### src/rtl/down_timer.sv
// Loadable down-counting timer with optional auto-reload.
// Expiry is signalled by a valid/ready event, and a sticky flag records events lost while the consumer stalled.
module down_timer #(
  parameter int WIDTH = 8
) (
  input  logic             clk,
  input  logic             rst,
  input  logic             cen,
  input  logic             wen,
  input  logic [WIDTH-1:0] dat,
  input  logic             arl,
  output logic [WIDTH-1:0] cnt,
  output logic             run,
  output logic             tc_vld,
  input  logic             tc_rdy,
  output logic             miss
);

  typedef enum logic {
    IDLE = 1'b0,
    RUN  = 1'b1
  } state_t;

  state_t           r_state;
  logic [WIDTH-1:0] r_cnt;
  logic [WIDTH-1:0] r_rld;
  logic             r_tcVld;
  logic             r_miss;

  logic             w_event;
  logic [WIDTH-1:0] w_one;

  assign w_one   = {{(WIDTH-1){1'b0}}, 1'b1};
  // A load in the same cycle suppresses the terminal cycle entirely.
  assign w_event = (r_state == RUN) && cen && !wen && (r_cnt == w_one);

  always_ff @(posedge clk or negedge rst) begin
    if (!rst) begin
      r_state <= IDLE;
      r_cnt   <= '0;
      r_rld   <= '0;
      r_tcVld <= 1'b0;
      r_miss  <= 1'b0;
    end else begin
      if (wen) begin
        r_cnt   <= dat;
        r_rld   <= dat;
        r_state <= (dat != '0) ? RUN : IDLE;
      end else if (w_event) begin
        if (arl) begin
          r_cnt   <= r_rld;
          r_state <= RUN;
        end else begin
          r_cnt   <= '0;
          r_state <= IDLE;
        end
      end else if ((r_state == RUN) && cen) begin
        r_cnt <= r_cnt - w_one;
      end

      if (w_event) begin
        r_tcVld <= 1'b1;
      end else if (tc_rdy) begin
        r_tcVld <= 1'b0;
      end

      // Load clears the sticky flag even when an overflow occurs in the same cycle.
      if (wen) begin
        r_miss <= 1'b0;
      end else if (w_event && r_tcVld && !tc_rdy) begin
        r_miss <= 1'b1;
      end
    end
  end

  assign cnt    = r_cnt;
  assign run    = (r_state == RUN);
  assign tc_vld = r_tcVld;
  assign miss   = r_miss;

endmodule

### config.mk
export PLATFORM = asap7
export DESIGN_NAME = down_timer
export DESIGN_NICKNAME = d
export VERILOG_FILES = /design/src/rtl/down_timer.sv
export SDC_FILE = /design/constraint.sdc
export NUM_CORES = 1
export LEC_CHECK = 0
export BUFFER_PORTS_ARGS = -buffer_cell BUFx2_ASAP7_75t_R
export CAP_MARGIN = 20
export CORE_ASPECT_RATIO = 0.5
export CORE_UTILIZATION = 30
export CORNER = WC
export CTS_CLUSTER_DIAMETER = 8
export DETAILED_ROUTE_END_ITERATION = 8
export GPL_TIMING_DRIVEN = 0
export PLACE_DENSITY_LB_ADDON = 0.15
export SYNTH_ARGS = -nofsm -noshare
export SYNTH_HDL_FRONTEND = slang
export SYNTH_SLANG_ARGS = --single-unit
### constraint.sdc
# times in ps, capacitances in fF
create_clock -name clk -period 440 [get_ports clk]
set_clock_uncertainty 15 [all_clocks]
set_input_delay 88 -clock clk [delete_from_list [all_inputs] [get_ports clk]]
set_output_delay 88 -clock clk [all_outputs]
set_load 10 [all_outputs]
==> out/qor.csv <==
metric,value,unit
power.net_switching,35.8,uW
gr-usage-m4,1.63,%
cts_resized,0,
grt_max_degree,20,
synth.top_cell.area_share,44.3,%
clockPowerShare,21.6,%
core.rowCount,18,
placement.io_buffers,22,
initial_utilization,32.3,%
seq_total_area_yosys,44.3,%
max-vdd-ir-drop,1.78,mV
post-cts-setup-buffer-count,0,
grt_pass1_vias,1125,
kind_of_launch_point_of_the_worst_setup_path,flop,
max_clock_freq,2500,MHz
setup_repair_after_global_routing_missed_its_margin,no,
cell_types_with_the_highest_counts_after_synthesis,"DFFASRHQNx1_ASAP7_75t_R (19), INVx1_ASAP7_75t_R (18), AND2x2_ASAP7_75t_R (9), AND3x1_ASAP7_75t_R (7), AO21x1_ASAP7_75t_R (7)",
initialDrtViolationCount,19,
seqPwrFrac,42.3,%
setup_viol_count_final,0,
critical_path_peak_fanout,9,
tritoncts,built,
ys_ff_latch,19,
area_growth_syn_to_layout,23.0,%
switching_share_of_power,39.1,%
worst_path_max_delay_cell,DFFASRHQNx1_ASAP7_75t_R,
grt.m2_usage,11.9,%
numClockSinks,19,
grtUsageTotal,4.99,%
cts_max_level,1,
drt-pass1-iter-count,3,
clk_latency,69,ps
via_per_inst,6.13,
place_hpwl,262,microns
io_count,25,
maxCapViolCount,0,
cts_inserted_buffers,3,
ctsLongestPathBuffers,2,
comb_power_share,36.1,%
total_negative_slack_for_setup_checks,0,ps
whs,11.7,ps
finalWorstPathRequiredPeriod,401,ps
wl,341,microns
via_count,1176,
finalMaxSlewViolations,0,
yosysUniqueCellTypes,30,
synthArstFlopShare,100,%
relSlewSlack,59.1,%
intPower,55.6,uW
most_numerous_cell_in_the_yosys_netlist,DFFASRHQNx1_ASAP7_75t_R,
postSynthAreaPerCell,0.145,sq um
cts_hold_repair.buffers,0,
drive_gt1_share,37.2,%
floorplan_core_area,50.4,sq um
powerDensity,4580,nW/um^2
required,337,ps
yosys.area.top_type,DFFASRHQNx1_ASAP7_75t_R,
outcome,"complete, no violations",
synth_cells,112,
dieHeight,7.21,microns
gr-max-usage-layer,M2,
cts.reportedPaths.clkPinSlew,53,ps
synth.top_cells.by_area,"DFFASRHQNx1_ASAP7_75t_R (44%), AO221x2_ASAP7_75t_R (4.9%), AND2x2_ASAP7_75t_R (4.8%)",
m3_usage,8.96,%
critPathCaptureType,output port,
num-nets-final,171,
grt_pass1_wl,552,microns
dieArea,89.4,sq um
drc,0,
detail_route.wl_per_cell,1.78,microns
crit_path_cell_trace,"BUFx6f, INVx1, BUFx2",
worst-slew-pin-transition,131,ps
synth.cell_area,16.3,sq um
fp.dieW,12.4,microns
final-hold-violation-count,0,
worstSetupPathType,flop to output port,
path_class_of_the_lowest_slack_min_delay_path,primary input to asynchronous set/reset pin,
insertedDiodeCount,0,
num-fill-cells,265,
post-route-period-util,91.0,%
placer_congestion_estimate,0.528,
crit_path_max_incr_delay,102,ps
root_driver,BUFx2_ASAP7_75t_R,
leakagePower,0.175,uW
global_route_overflow,0,
final_antenna_net_count,0,
synth_flop_cell,DFFASRHQNx1_ASAP7_75t_R,
cp.arrival,298,ps
synth_warnings,1,
final_util,39.7,%
metrics by stage:
stage | cell area (sq um) | setup slack, ps | std cells | power [uW]
finish | 20.0 | 39.5 | 192 | 91.6
global route | 20.0 | 24.1 | 192 | 95.3
CTS | 20.0 | 35.3 | 192 | 92.3
detailed placement | 19.7 | 42.6 | 188 | 73.0
global placement | 19.7 | 43.2 | 188 | 72.9
floorplan | 17.0 | 35.5 | 130 | 65.7
per-layer routing:
| layer | vias up | routed length (microns) |
|---|---|---|
| M4 | 22 | 24 |
| M7 | - | 0 |
| M5 | 0 | 19 |
| M1 | 455 | - |
| M6 | 0 | 0 |
| M2 | 633 | 148 |
| M3 | 66 | 148 |
critical path, delay by kind of cell (launching register included):
| kind | cells | cell delay, ps |
|---|---|---|
| flip-flops | 1 | 102 |
| buffers and inverters | 3 | 126 |
path summary, 6_finish.rpt:
| path | start | endpoint | slack, ps | depth (start not counted) |
|---|---|---|---|---|
| min reg2reg | r_rld[4] | r_rld[4] | 66 | 1 |
| min | rst | r_rld[0] | 12 | 1 |
| max in group asynchronous | rst | cnt[7] | 362 | 1 |
| max | cnt[0] | cnt[0] | 39 | 3 |
| max reg2reg | cnt[2] | cnt[7] | 41 | 4 |
| min in group clk | tc_rdy | tc_vld | 31 | 3 |
cell usage in the layout, fill, tap and decap left out, drive strengths merged, types with 3 or more instances in the layout:
master / netlist / routed
BUF: 6 / 32
INV: 20 / 20
DFFASRHQN: 19 / 19
TIEHI: 1 / 19
AND2: 9 / 9
AND3: 7 / 7
AO21: 7 / 7
NAND2: 6 / 6
AO221: 6 / 6
AND5: 5 / 5
XNOR2: 4 / 4
AND4: 3 / 3
OR4: 3 / 3
cell families (layout without fill, tap and decap cells):
group                     Yosys count  after routing  synth area share [%]
AOI/OAI and AO/OA                  23             23                  18.3
xor gates and xnor gates            4              4                  4.04
buffers and inverters              26             52                  10.2
DFF                                19             19                  44.3
other                               1             19                 0.269
and+or+nand+nor                    39             39                  22.9
state kept, by name, summed over array words and instances (netlist names):
signal,cells
cnt,8
miss,1
r_rld,8
run,1
tc_vld,1
power by group through the flow:
stage	Sequential (uW)	Clock, uW	Combinational [uW]
final	38.7	19.8	33.1
after global routing	39.2	21.6	34.5
after CTS	38.8	20.3	33.2
after detailed placement	39.8	0	33.2
after global placement	39.7	0	33.2
after floorplan	39.1	0	26.6
layout make-up:
cell class	instances	area, sq um	area share [%]
Buffer	6	0.656	3.28
Multi-Input combinational cell	66	7.35	36.8
Tap cell	36	1.05	5.25
Tie cell	19	0.831	4.16
Timing Repair Buffer	22	1.60	8.02
Sequential cell	19	7.20	36.0
Inverter	20	1.01	5.03
Clock buffer	4	0.292	1.46
Note: power is estimated with default switching activity, not from simulation.
